File: config.mk
export PLATFORM = asap7
export DESIGN_NAME = req_gnt_responder
export DESIGN_NICKNAME = d
export VERILOG_FILES = /design/src/rtl/req_gnt_responder.sv
export SDC_FILE = /design/constraint.sdc
export NUM_CORES = 1
export LEC_CHECK = 0
export ABC_AREA = 1
export BUFFER_PORTS_ARGS = -buffer_cell BUFx2_ASAP7_75t_R
export CAP_MARGIN = 20
export CORE_AREA = 1 1 9.9 16.6
export CORNER = WC
export DETAILED_ROUTE_END_ITERATION = 12
export DIE_AREA = 0 0 10.9 17.6
export PLACE_DENSITY = 0.53
export SYNTH_ARGS = -nofsm -noshare
export SYNTH_HDL_FRONTEND = slang
export SYNTH_SLANG_ARGS = --single-unit
File: constraint.sdc
# times in ps, capacitances in fF
create_clock -name clk -period 580 [get_ports clk]
set_input_delay 116 -clock clk [delete_from_list [all_inputs] [get_ports clk]]
set_output_delay 116 -clock clk [all_outputs]
set_load 2 [all_outputs]
File: src/rtl/req_gnt_responder.sv
// Responder end of the req/gnt/data handshake. Grants initiator requests, captures
// each granted word into a small FIFO and drains it over a valid/ready stream port.
// gnt is withheld while the FIFO is full, which is the only form of backpressure.

module req_gnt_responder #(
    parameter int unsigned DATA_W    = 8,
    parameter int unsigned DEPTH     = 4,
    parameter int unsigned GNT_DELAY = 0
) (
    input  logic                     clk,
    input  logic                     rst_n,
    input  logic                     req,
    input  logic [DATA_W-1:0]        data,
    output logic                     gnt,
    output logic [DATA_W-1:0]        out_data,
    output logic                     out_valid,
    input  logic                     out_ready,
    output logic [$clog2(DEPTH):0]   count,
    output logic                     proto_err
);

    localparam int unsigned PtrW = $clog2(DEPTH);
    localparam int unsigned CntW = PtrW + 1;
    localparam logic [CntW-1:0] CntFull = CntW'(DEPTH);
    // WAIT counts down from GNT_DELAY-1 to 0, then grants on the following edge.
    localparam logic [3:0] DlyInit = (GNT_DELAY == 0) ? 4'd0 : 4'(GNT_DELAY - 1);

    typedef enum logic [1:0] {StIdle, StWait, StGrant} state_e;

    state_e            state_q;
    logic [3:0]        dly_q;
    logic              gnt_q;
    logic              proto_err_q;

    logic [DATA_W-1:0] mem_q [DEPTH];
    logic [PtrW-1:0]   wr_ptr_q, rd_ptr_q, rd_ptr_nxt;
    logic [CntW-1:0]   count_q, count_d;
    logic [DATA_W-1:0] out_data_q, out_data_d;

    logic not_full;
    logic wr_en;
    logic rd_en;

    assign not_full  = (count_q != CntFull);
    assign wr_en     = (state_q == StGrant) && req;
    assign rd_en     = (count_q != '0) && out_ready;

    assign gnt       = gnt_q;
    assign proto_err = proto_err_q;
    assign count     = count_q;
    assign out_valid = (count_q != '0);
    assign out_data  = out_data_q;

    // Grant FSM; gnt is registered alongside the state so it equals state==GRANT.
    always_ff @(posedge clk) begin
        if (!rst_n) begin
            state_q     <= StIdle;
            dly_q       <= 4'd0;
            gnt_q       <= 1'b0;
            proto_err_q <= 1'b0;
        end else begin
            gnt_q <= 1'b0;
            unique case (state_q)
                StIdle: begin
                    if (req && not_full) begin
                        if (GNT_DELAY == 0) begin
                            state_q <= StGrant;
                            gnt_q   <= 1'b1;
                        end else begin
                            state_q <= StWait;
                            dly_q   <= DlyInit;
                        end
                    end
                end
                StWait: begin
                    if (!req) begin
                        proto_err_q <= 1'b1;
                        state_q     <= StIdle;
                    end else if (dly_q != 4'd0) begin
                        dly_q <= dly_q - 4'd1;
                    end else if (not_full) begin
                        state_q <= StGrant;
                        gnt_q   <= 1'b1;
                    end
                end
                StGrant: begin
                    // Write happens in the FIFO block; here only the dropped-req case matters.
                    if (!req) begin
                        proto_err_q <= 1'b1;
                    end
                    state_q <= StIdle;
                end
                default: state_q <= StIdle;
            endcase
        end
    end

    // Next head pointer, occupancy and head word after this edge.
    always_comb begin
        rd_ptr_nxt = rd_en ? (rd_ptr_q + PtrW'(1)) : rd_ptr_q;
        count_d    = count_q + CntW'(wr_en) - CntW'(rd_en);
        out_data_d = out_data_q;
        if (count_d != '0) begin
            // The new head may be the word being written right now (empty or single-entry FIFO).
            if (wr_en && (rd_ptr_nxt == wr_ptr_q)) begin
                out_data_d = data;
            end else begin
                out_data_d = mem_q[rd_ptr_nxt];
            end
        end
    end

    // Storage array; no reset so contents are simply discarded.
    always_ff @(posedge clk) begin
        if (rst_n && wr_en) begin
            mem_q[wr_ptr_q] <= data;
        end
    end

    // FIFO pointers, occupancy and registered head word.
    always_ff @(posedge clk) begin
        if (!rst_n) begin
            wr_ptr_q   <= '0;
            rd_ptr_q   <= '0;
            count_q    <= '0;
            out_data_q <= '0;
        end else begin
            if (wr_en) begin
                wr_ptr_q <= wr_ptr_q + PtrW'(1);
            end
            rd_ptr_q   <= rd_ptr_nxt;
            count_q    <= count_d;
            out_data_q <= out_data_d;
        end
    end

endmodule
# --- After elaboration in Yosys (flattened, before gate mapping) ---
# Memories as Yosys holds them, arrays and structs flattened. A register that Yosys moved wholly into a read port is not among the register bits.
# Index checks and enable logic that the tools add are counted.
# Widths: inputs -> output; s select.
totals:
  n_memories: 1
  wordCells: 46
  regBits: 15
  in_bits: 12
  mem_bits_rw: 32
  out_inout_bits: 14
mem_list:
  columns: ["name", "depth", "word_bits", "read_ports", "rd_ports_with_merged_regs", "wr", "line_no", "source"]
  rows:
  - ["mem_q", 4, 8, 1, 1, 1, "35", "logic [DATA_W-1:0] mem_q [DEPTH];"]
classes:
  addsub: 5
  n_eq_ne: 6
  bitwise_logic: 1
  mux: 13
  n_reduce_logical: 13
ops:
  columns: ["cell", "n"]
  rows:
  - ["$mux 2", 5]
  - ["$ne 3x3->1 const B", 3]
  - ["$mux 1", 6]
  - ["$reduce_and 3->1", 2]
  - ["$reduce_bool 3->1", 2]
  - ["$add 2x1->2 const B", 2]
  - ["$logic_and 1x1->1", 4]
  - ["$pmux 2 s2", 1]
  - ["$reduce_bool 4->1", 1]
  - ["$sub 4x1->4 const B", 1]
  - ["$add 3x1->3", 1]
  - ["$sub 3x1->3", 1]
  - ["$eq 2x1->1 const B", 1]
  - ["$eq 2x2->1 const B", 1]
  - ["$logic_not 2->1", 1]
  - ["$ne 2x2->1 const B", 1]
  - ["$pmux 1 s2", 1]
  - ["$reduce_and 2->1", 1]
  - ["$reduce_or 2->1", 1]
  - ["$logic_not 1->1", 1]
  - ["$not 1->1", 1]

# --- Depth between registers and ports, before layout ---
# Gate-level depths: netlist (run 1).
depth:
  depth_word: 5
  depth_mapped: 12

# --- Least setup slack after synthesis (run 1) ---
# No wires, ideal clock.
synth_path:
  path_kind: "reg-to-reg"
  from: "register count_q[1], in the netlist count[1]"
  to: "register out_data_q[0], in the netlist out_data[0] (read register of mem_q)"
  required_ps: 569.1
  slack_ps: 3.2
  n_path_buf: 1
  stages_incl_launch_ff: 11
  arrival_ps: 565.9
  path_cell_list: "DFFHQNx1 NAND2x2 OAI21x1 XOR2x2 NOR2x1 FAx1 NAND2x1 NOR2x1 BUFx2 INVx1 AOI21x1"
synth_via:
  elab_chain_len: 4
synth_lines:
  columns: ["item", "line_no", "source"]
  rows:
  - ["start: declaration", "37", "logic [CntW-1:0] count_q, count_d;"]
  - ["start signal: assignment", "132", "count_q <= count_d;"]
  - ["branches (longest 4 deep; another with $add 3x1->3)", null, null]
  - ["end: declaration", "38", "logic [DATA_W-1:0] out_data_q, out_data_d;"]
# Several ways; the timed one is not identified.
# A chain may end at the register's enable or synchronous reset.

# --- Worst setup path in the final report (run 1) ---
layout_path:
  from: "register count_q[1], in the netlist count[1]"
  to: "register out_data_q[7], in the netlist out_data[7] (read register of mem_q)"
# The elaborated chain is that of the path after synthesis.

==> flow_summary.yaml, run 1 <==
die:
  start_util_pct: 29.3
  rows: 57
  die_h_um: 17.6
  ioPinCount: 26
  die_area_um2: 192
  die_w_um: 10.9
  core_area_um2: 136
synthesis:
  synth_area_um2: 39.9
  synthesis.nets: 335
  synth-seq-cells: 50
  syn_area_per_cell_um2: 0.124
  yosysUniqueCellTypes: 23
  ys_warn_count: 1
  synthFlopType: "DFFHQNx1"
  ys_async_sr_fraction_pct: 0
  yosysSeqAreaShare_pct: 36.5
  synth_cells: 322
power_and_ir_drop:
  power-per-cell-area_nw_per_um2: 7770
  power.total_mw: 0.356
  peakVddDrop_v: 0.00187
  power_leakage_nw: 489
  p_int_mw: 0.210
  p_switching_mw: 0.146
  comb_power_share_pct: 50.3
  p_seq_share_pct: 34.9
  clock_power_share_pct: 14.8
  p_sw_share_pct: 40.9
detailed_routing:
  post_drt_wl_per_cell_um: 1.66
  drt-total-wl_um: 771
  ant_nets: 0
  vias_per_cell: 5.42
  drc: 0
  vias: 2516
  initialDrtViolationCount: 22
  drt_first_pass_iters: 3
worst_setup_path:
  crit_top_cell: "NOR2x1"
  cp_num_buf_inv: 0
  critical_path_required_ps: 644
  critPathMaxStageDelay_ps: 101
  worstPathCellList: "NAND2x2, OAI21x1, XOR2x2, NOR2x1, FAx1, XNOR2x2, NAND2x1, NOR2x1, AO21x1, AOI21x1"
  critPathSlowestCell: "DFFHQNx1"
  startpoint_type: "flop"
  criticalPathCategory: "flop to flop"
  cp_max_fo: 10
  crit_cells: 10
  worst_setup_path_end_kind: "flop"
  cp_top_family: "XOR/XNOR gates"
  reg2reg_depth: 10
  crit_arrival_ps: 611
placement:
  gp_congestion: 0.514
  dp_hpwl_um: 611
  pre_cts_ws_ps: -4.59
  port_buffers: 25
  place_inst: 457
sta:
  max_slew_margin_pct: 27.9
  setup_viol: 0
  hold_ws_ps: 66.1
  final_max_slew_viol_count: 0
  hold_violations: 0
  worst_slack_ps: 33.5
  fmax_mhz: 1830
  fin_crit_ps: 546
  rsz0062_at_grt: "false"
  tightest_slew_ps: 231
  period_share_pct: 94.2
  clock_skew_ps: 3.94
min_path:
  hp-class: "input port to flop"
  hold_depth: 2
cts:
  clkLatencyLatePin_ps: 85
  postCtsSetupRepairBufs: 0
  clockRootBuffer: "BUFx4"
  cts.clk_slew.worst_paths_ps: 40
  cts_tree: "built"
  clock_sinks: 50
  cts_resized: 0
  hold_buffers: 0
  cts_inserted_buffers: 5
  htree_levels: 2
  clock_path_buffers: 2
finish:
  drive_above_1_share_pct: 20.6
  multi_input_area_um2: 21.7
  layout.nets: 363
  final-seq-area_um2: 14.6
  fin_util_pct: 33.6
  fillerInstances: 699
  antenna_cells: 0
  area_growth_pct: 14.9
  instances_no_fill: 464
global_route:
  grt_usage_pct: 5.11
  grt_max_degree: 17
  grt_pass1_vias: 2468
  grt_pass1_wl_um: 1220
  grt_overflow: 0
run_status:
  status: "finished clean"
run:
  cap_violations: 0
[power groups by stage]
stage                     clock [mW]  combinational [mW]  sequential, mW
after floorplan                    0               0.146           0.129
after global placement             0               0.180           0.128
after detailed placement           0               0.181           0.128
after CTS                     0.0537               0.181           0.124
after global routing          0.0560               0.189           0.125
final                         0.0529               0.179           0.124
[layer usage]
layer	wire, um	part of all wire (%)	track usage (%)
M4	26	3.4	1.14
M3	452	59	12.5
M7	0	0	0
M5	21	2.7	1.77
M6	0	0	0
M2	271	35	8.98
[through the flow]
stage / area [um^2] / setup TNS [ps]
finish: 45.8 / 0
global route: 45.8 / 0
CTS: 45.8 / 0
detailed placement: 44.8 / -21.5
global placement: 44.8 / 0
floorplan: 39.9 / 0
[final timing paths]
check / startpoint / to / slack, ps
worst max-delay path: count[1] / out_data[7] / 34
worst min-delay path: rst_n / wr_ptr_q[1] / 66
worst max register to register: count[1] / out_data[7] / 34
worst min register to register: mem_q[1][6] / mem_q[1][6] / 98
[synth_stat cells (all sizes together), types with 4 or more instances]
cell type | number | share of area, %
AND3 | 6 | 1.3
AO21 | 35 | 7.7
AOI21 | 27 | 7.9
AOI211 | 4 | 1.8
BUF | 16 | 3.0
DFFHQN | 50 | 37
INV | 55 | 6.2
NAND2 | 26 | 6.3
NAND3 | 19 | 7.6
NOR2 | 41 | 9.1
OA21 | 11 | 2.8
OAI21 | 18 | 5.3
OR3 | 4 | 0.88
XOR2 | 4 | 1.6
[placed cells by master, fill, tap and decap left out, drive strengths merged]
| master | count |
|---|---|
| AOI21 | 27 |
| XNOR2 | 2 |
| FA | 1 |
| OAI21 | 18 |
| OR4 | 1 |
| BUF | 44 |
| AND3 | 6 |
| NAND2 | 26 |
| INV | 55 |
| XOR2 | 4 |
| OA21 | 11 |
| OR3 | 4 |
| DFFHQN | 50 |
| AND2 | 2 |
| NOR2 | 41 |
| NAND3 | 19 |
| AOI211 | 4 |
| AO21 | 35 |
[registers in the layout, summed over array words and instances (netlist names)]
name	count
proto_err	1
wr_ptr_q	2
count	3
out_data	8
rd_ptr_q	2
gnt	1
mem_q	32
state_q	1
[final cells by class]
class                      instances  area share (%)
clock buffer                       7            2.23
inverter                          55            5.44
multi-input combinational        201            47.2
sequential                        50            31.8
tap                              114            7.25
timing repair buffer              37            6.04
[kinds of logic (layout without fill, tap and decap cells)]
family | after synthesis | count (layout) | share of synthesized area [%]
AND/OR/NAND/NOR | 99 | 99 | 26.0
AO/OA/AOI/OAI | 95 | 95 | 25.4
buffers and inverters | 71 | 99 | 9.17
flip-flops | 50 | 50 | 36.5
XOR/XNOR | 6 | 6 | 2.41
adder cells (fa/ha/maj) | 1 | 1 | 0.512
(Power assumes the default switching activity.)
==> run 2: changes to the inputs <==
--- a/config.mk
+++ b/config.mk
@@ -8,11 +8,12 @@
 export ABC_AREA = 1
 export BUFFER_PORTS_ARGS = -buffer_cell BUFx2_ASAP7_75t_R
 export CAP_MARGIN = 20
-export CORE_AREA = 1 1 9.9 16.6
+export CORE_AREA = 1 1 7.9 13.2
 export CORNER = WC
 export DETAILED_ROUTE_END_ITERATION = 12
-export DIE_AREA = 0 0 10.9 17.6
-export PLACE_DENSITY = 0.53
+export DIE_AREA = 0 0 8.9 14.2
+export GPL_TIMING_DRIVEN = 0
+export PLACE_DENSITY = 0.75
 export SYNTH_ARGS = -nofsm -noshare
 export SYNTH_HDL_FRONTEND = slang
 export SYNTH_SLANG_ARGS = --single-unit
==> run 2 against run 1 <==
  * First-iteration DRC count is 64% higher
  * Critical endpoint is now out_data[1]
  * Worst setup slack worse by 11 ps
  * Sequential power hardly changed
  * Global-route usage is 2.5 points higher
  * Non-clock buffer count is 12 higher
  * Clock skew is 3.7 ps higher
  * Hold slack worse by 1.8 ps
  * Highest routed layer unchanged
  * Die area is 34% lower
  * Register-to-register slack worse by 11 ps
  * Final cell count is 2.8% lower
==> flow_summary.yaml, run 2 (synthesis gave the netlist of run 1 again) <==
placement:
  port_buffers: 25
  gp_congestion: 0.552
  dp_hpwl_um: 585
  pre_cts_ws_ps: -68.0
  place_inst: 435
worst_setup_path:
  r2r_end: "out_data[1]"
  worstPathCellList: "NAND2x2, OAI21x1, XOR2x2, NOR2x1, FAx1, XNOR2x2, NAND2x1, NOR2x1, BUFx2, AO21x1, AOI21x1"
  cp_max_fo: 10
  reg2reg_depth: 11
  crit_top_cell: "NOR2x1"
  startpoint_type: "flop"
  r2r_slack_ps: 22
  critPathSlowestCell: "DFFHQNx2"
  cp_top_family: "XOR/XNOR gates"
  criticalPathCategory: "flop to flop"
  r2r_start: "count[1]"
  worst_setup_path_end_kind: "flop"
  cp_num_buf_inv: 1
  critPathMaxStageDelay_ps: 110
  crit_arrival_ps: 621
  critical_path_required_ps: 643
global_route:
  grt_usage_pct: 7.60
  grt_overflow: 0
  grt_pass1_wl_um: 1200
  grt_pass1_vias: 2601
  grt_max_degree: 16
finish:
  mostFrequentLayoutCells: "INVx1, DFFHQNx1, BUFx2"
  final_common_cell: "INVx1"
  drive_above_1_share_pct: 23.7
  area_growth_pct: 15.5
  instances_no_fill: 451
  top_register: "mem_q"
  layout.nets: 375
  fin_util_pct: 56.5
  largest_register_ffs: 32
  fillerInstances: 440
  antenna_cells: 0
cts:
  clkLatencyLatePin_ps: 86
  htree_levels: 2
  cts_tree: "built"
  hold_buffers: 0
  cts_inserted_buffers: 5
  clockRootBuffer: "BUFx4"
  clock_sinks: 50
  clock_path_buffers: 2
  cts.clk_slew.worst_paths_ps: 45
power_and_ir_drop:
  power_leakage_nw: 505
  p_sw_share_pct: 40.5
  comb_power_share_pct: 50.7
  peakVddDrop_v: 0.00174
  p_int_mw: 0.214
  clock_power_share_pct: 14.7
  p_switching_mw: 0.146
  p_seq_share_pct: 34.6
  power-per-cell-area_nw_per_um2: 7830
sta:
  tightest_slew_ps: 106
  fmax_mhz: 1790
  fin_crit_ps: 558
  clock_skew_ps: 7.62
  setup_viol: 0
  final_max_slew_viol_count: 0
  period_share_pct: 96.2
  hold_ws_ps: 64.3
  hold_violations: 0
  max_slew_margin_pct: 66.9
  worst_slack_ps: 22.3
detailed_routing:
  drc: 0
  ant_nets: 0
  drt_first_pass_iters: 2
  initialDrtViolationCount: 36
  vias: 2618
  post_drt_wl_per_cell_um: 1.62
  vias_per_cell: 5.80
  drt-total-wl_um: 730
die:
  die_w_um: 8.90
  die_area_um2: 126
  core_area_um2: 81.5
  die_h_um: 14.2
  rows: 44
  ioPinCount: 26
  start_util_pct: 49.0
run:
  cap_violations: 0
min_path:
  min_from: "rst_n"
  hold_depth: 2
  hold_end: "wr_ptr_q[1]"
  hp-class: "input port to flop"
run_status:
  status: "finished clean"
[run 2: worst max-delay path by stage]
| stage | startpoint | endpoint | slack (ps) | cells past startpoint |
|---|---|---|---|---|
| after CTS | count[2] | out_data[1] | 7 | 11 |
| final | count[1] | out_data[1] | 22 | 11 |
| after global routing | count[1] | out_data[5] | -0.5 | 11 |
| after floorplan | count[1] | out_data[0] | 3 | 10 |
| after detailed placement | req | out_data[1] | -68 | 11 |
| after global placement | req | out_data[3] | -62 | 11 |
[run 2: repair_timing]
| action | in CTS | in global routing |
|---|---|---|
| pin swaps | 1 | 1 |
| setup buffers | 4 | 4 |
| setup endpoints to repair | 8 | 8 |
| gates resized for setup | 2 | 0 |
[run 2: area by class of cell]
class / count / area, um^2 / share of cell area (%)
Buffer: 16 / 1.18 / 2.56
Clock buffer: 7 / 1.02 / 2.22
Clock inverter: 1 / 0.0729 / 0.158
Inverter: 55 / 2.49 / 5.41
Multi-Input combinational cell: 201 / 21.7 / 47.0
Sequential cell: 50 / 14.6 / 31.7
Tap cell: 88 / 2.57 / 5.57
Timing Repair Buffer: 33 / 2.49 / 5.41
[run 2: worst reg2reg max path, stage delays in order (launching register included)]
cell and delay (ps):
DFFHQNx2 110, NAND2x2 35, OAI21x1 32, XOR2x2 63
NOR2x1 24, FAx1 42, XNOR2x2 71, NAND2x1 21
NOR2x1 22, BUFx2 51, AO21x1 46, AOI21x1 20
[run 2: metrics by stage]
step | instance area, um^2 | power [mW] | setup TNS [ps]
floorplan | 39.9 | 0.275 | 0
global placement | 44.3 | 0.301 | -473
detailed placement | 44.3 | 0.303 | -504
CTS | 45.7 | 0.359 | 0
global route | 46.1 | 0.375 | -0.900
finish | 46.1 | 0.361 | 0
[run 2: metal layers]
metal / wire length, um / global-route usage (%) / vias up
M1: - / - / 1102
M2: 248 / 13.6 / 1416
M3: 431 / 18.7 / 81
M4: 29 / 1.72 / 19
M5: 20 / 2.23 / 0
M6: 0 / 0 / 0
M7: 0 / 0 / -
[run 2: power groups by stage]
stage	Combinational, mW	Clock (mW)	Sequential (mW)
finish	0.183	0.0532	0.125
global route	0.193	0.0557	0.126
CTS	0.180	0.0537	0.125
detailed placement	0.173	0	0.130
global placement	0.171	0	0.130
floorplan	0.146	0	0.129
==> run 3: changes to the inputs <==
--- a/config.mk
+++ b/config.mk
@@ -13,7 +13,7 @@
 export DETAILED_ROUTE_END_ITERATION = 12
 export DIE_AREA = 0 0 8.9 14.2
 export GPL_TIMING_DRIVEN = 0
-export PLACE_DENSITY = 0.75
+export PLACE_DENSITY = 0.73
 export SYNTH_ARGS = -nofsm -noshare
 export SYNTH_HDL_FRONTEND = slang
 export SYNTH_SLANG_ARGS = --single-unit
==> constraint.sdc (replaced) <==
# times in ps, capacitances in fF
create_clock -name clk -period 709 [get_ports clk]
set_input_delay 141.8 -clock clk [delete_from_list [all_inputs] [get_ports clk]]
set_output_delay 141.8 -clock clk [all_outputs]
set_load 2 [all_outputs]
==> run 3 against run 2 <==
  * Clock-buffer cell count increased by 1
  * Sequential power shrank 17%
  * Clock power shrank 7.7%
  * Via count is 1.4% lower
  * Total power down 19%
==> flow_summary.yaml, run 3 (synthesis gave the netlist of run 1 again) <==
run_status:
  status: "finished clean"
worst_setup_path:
  r2r_end: "out_data[2]"
  criticalPathCategory: "flop to flop"
  startpoint_type: "flop"
  r2r_slack_ps: 53
  worstPathCellList: "NAND2x2, OAI21x1, XOR2x2, NOR2x1, FAx1, NAND2x1, NOR2x1, BUFx2, INVx1, AOI21x1"
  crit_arrival_ps: 738
  cp_max_fo: 10
  cp_num_buf_inv: 2
  crit_top_cell: "NOR2x1"
  critical_path_required_ps: 790
  worst_setup_path_end_kind: "flop"
  reg2reg_depth: 10
  critPathSlowestCell: "DFFHQNx1"
  r2r_start: "count[0]"
  cp_top_family: "simple AND/OR/NAND/NOR gates"
  critPathMaxStageDelay_ps: 126
die:
  die_w_um: 8.90
  start_util_pct: 49.0
  ioPinCount: 26
  die_h_um: 14.2
  core_area_um2: 81.5
  rows: 44
  die_area_um2: 126
power_and_ir_drop:
  power.total_mw: 0.293
  peakVddDrop_v: 0.00166
  power-per-cell-area_nw_per_um2: 6440
  power_leakage_nw: 497
detailed_routing:
  vias: 2582
  post_drt_wl_per_cell_um: 1.65
  vias_per_cell: 5.83
  ant_nets: 0
  initialDrtViolationCount: 23
  drc: 0
  drt-total-wl_um: 733
  drt_first_pass_iters: 2
finish:
  stdcell_area_um2: 45.5
  mostFrequentLayoutCells: "INVx1, DFFHQNx1, NOR2x1, BUFx2, AO21x1"
  fillerInstances: 490
  instances_no_fill: 443
  top_register: "mem_q"
  layout.nets: 367
  drive_above_1_share_pct: 21.4
  area_growth_pct: 14.2
  antenna_cells: 0
  largest_register_ffs: 32
  final_common_cell: "INVx1"
run:
  cap_violations: 0
sta:
  max_slew_margin_pct: 58.5
  final_max_slew_viol_count: 0
  hold_ws_ps: 92.7
  hold_violations: 0
  fin_crit_ps: 656
  rsz0062_at_grt: "false"
  tightest_slew_ps: 133
  clock_skew_ps: 5.92
  fin_tns_setup_ps: 0
  period_share_pct: 92.6
  fmax_mhz: 1520
  setup_viol: 0
placement:
  post_dp_cell_area_um2: 44.3
  place_inst: 435
  gp_congestion: 0.538
  dp_hpwl_um: 596
  port_buffers: 25
cts:
  htree_levels: 2
  clock_path_buffers: 2
  clockRootBuffer: "BUFx4"
  cts_inserted_buffers: 5
  cts_resized: 0
  cts_tree: "built"
  clkLatencyLatePin_ps: 85
  cts.clk_slew.worst_paths_ps: 45
  hold_buffers: 0
  postCtsSetupRepairBufs: 0
  clock_sinks: 50
global_route:
  grt_usage_pct: 7.68
  grt_pass1_wl_um: 1200
  grt_pass1_vias: 2610
  grt_max_degree: 16
  grt_overflow: 0
min_path:
  hold_end: "wr_ptr_q[1]"
  min_from: "rst_n"
  hp-class: "input port to flop"
  hold_depth: 2
==> run 3: where the power goes <==
part	total [mW]	switching [mW]	internal, mW
Combinational	0.141	0.0859	0.0543
Sequential	0.104	0.0106	0.0930
Clock	0.0491	0.0214	0.0277
==> run 3: worst max-delay path by stage <==
stage,startpoint,to,slack (ps),depth (start not counted)
2_1_floorplan,req,out_data[0],124,10
5_1_grt,count[1],out_data[2],45,10
6_report,count[0],out_data[2],53,10
3_3_place_gp,req,out_data[7],47,11
3_5_place_dp,req,out_data[2],35,11
4_1_cts,count[0],out_data[2],62,10
==> run 3: layer usage <==
metal | share of wire (%) | vias up | global-route usage, % | routed length, um
M6 | 0 | 0 | 0 | 0
M5 | 3.3 | 0 | 2.70 | 24
M4 | 3.8 | 23 | 1.79 | 28
M7 | 0 | - | 0 | 0
M3 | 59 | 89 | 18.6 | 430
M1 | - | 1086 | - | -
M2 | 34 | 1384 | 13.6 | 249
==> run 3: cell type report <==
cell class | count | area [um^2] | area share [%]
inverters | 55 | 2.48 | 5.44
repair buffers | 25 | 1.82 | 4.00
multi-input cells | 201 | 21.7 | 47.5
clock buffers | 8 | 1.27 | 2.78
flip-flops and latches | 50 | 14.6 | 32.0
plain buffers | 16 | 1.18 | 2.59
well taps | 88 | 2.57 | 5.63
==> run 3: stage by stage <==
| stage | worst slack [ps] | utilization (%) |
|---|---|---|
| floorplan | 124 | - |
| global placement | 47.3 | 54.3 |
| detailed placement | 35.1 | 54.3 |
| CTS | 61.8 | 55.9 |
| global route | 45.0 | 55.9 |
| finish | 52.6 | 55.9 |
==> run 3: worst reg2reg max path: stages, from the launching register on <==
cell	delay [ps]
DFFHQNx1	126
NAND2x2	50
OAI21x1	42
XOR2x2	68
NOR2x1	24
FAx1	117
NAND2x1	49
NOR2x1	30
BUFx2	52
INVx1	64
AOI21x1	31
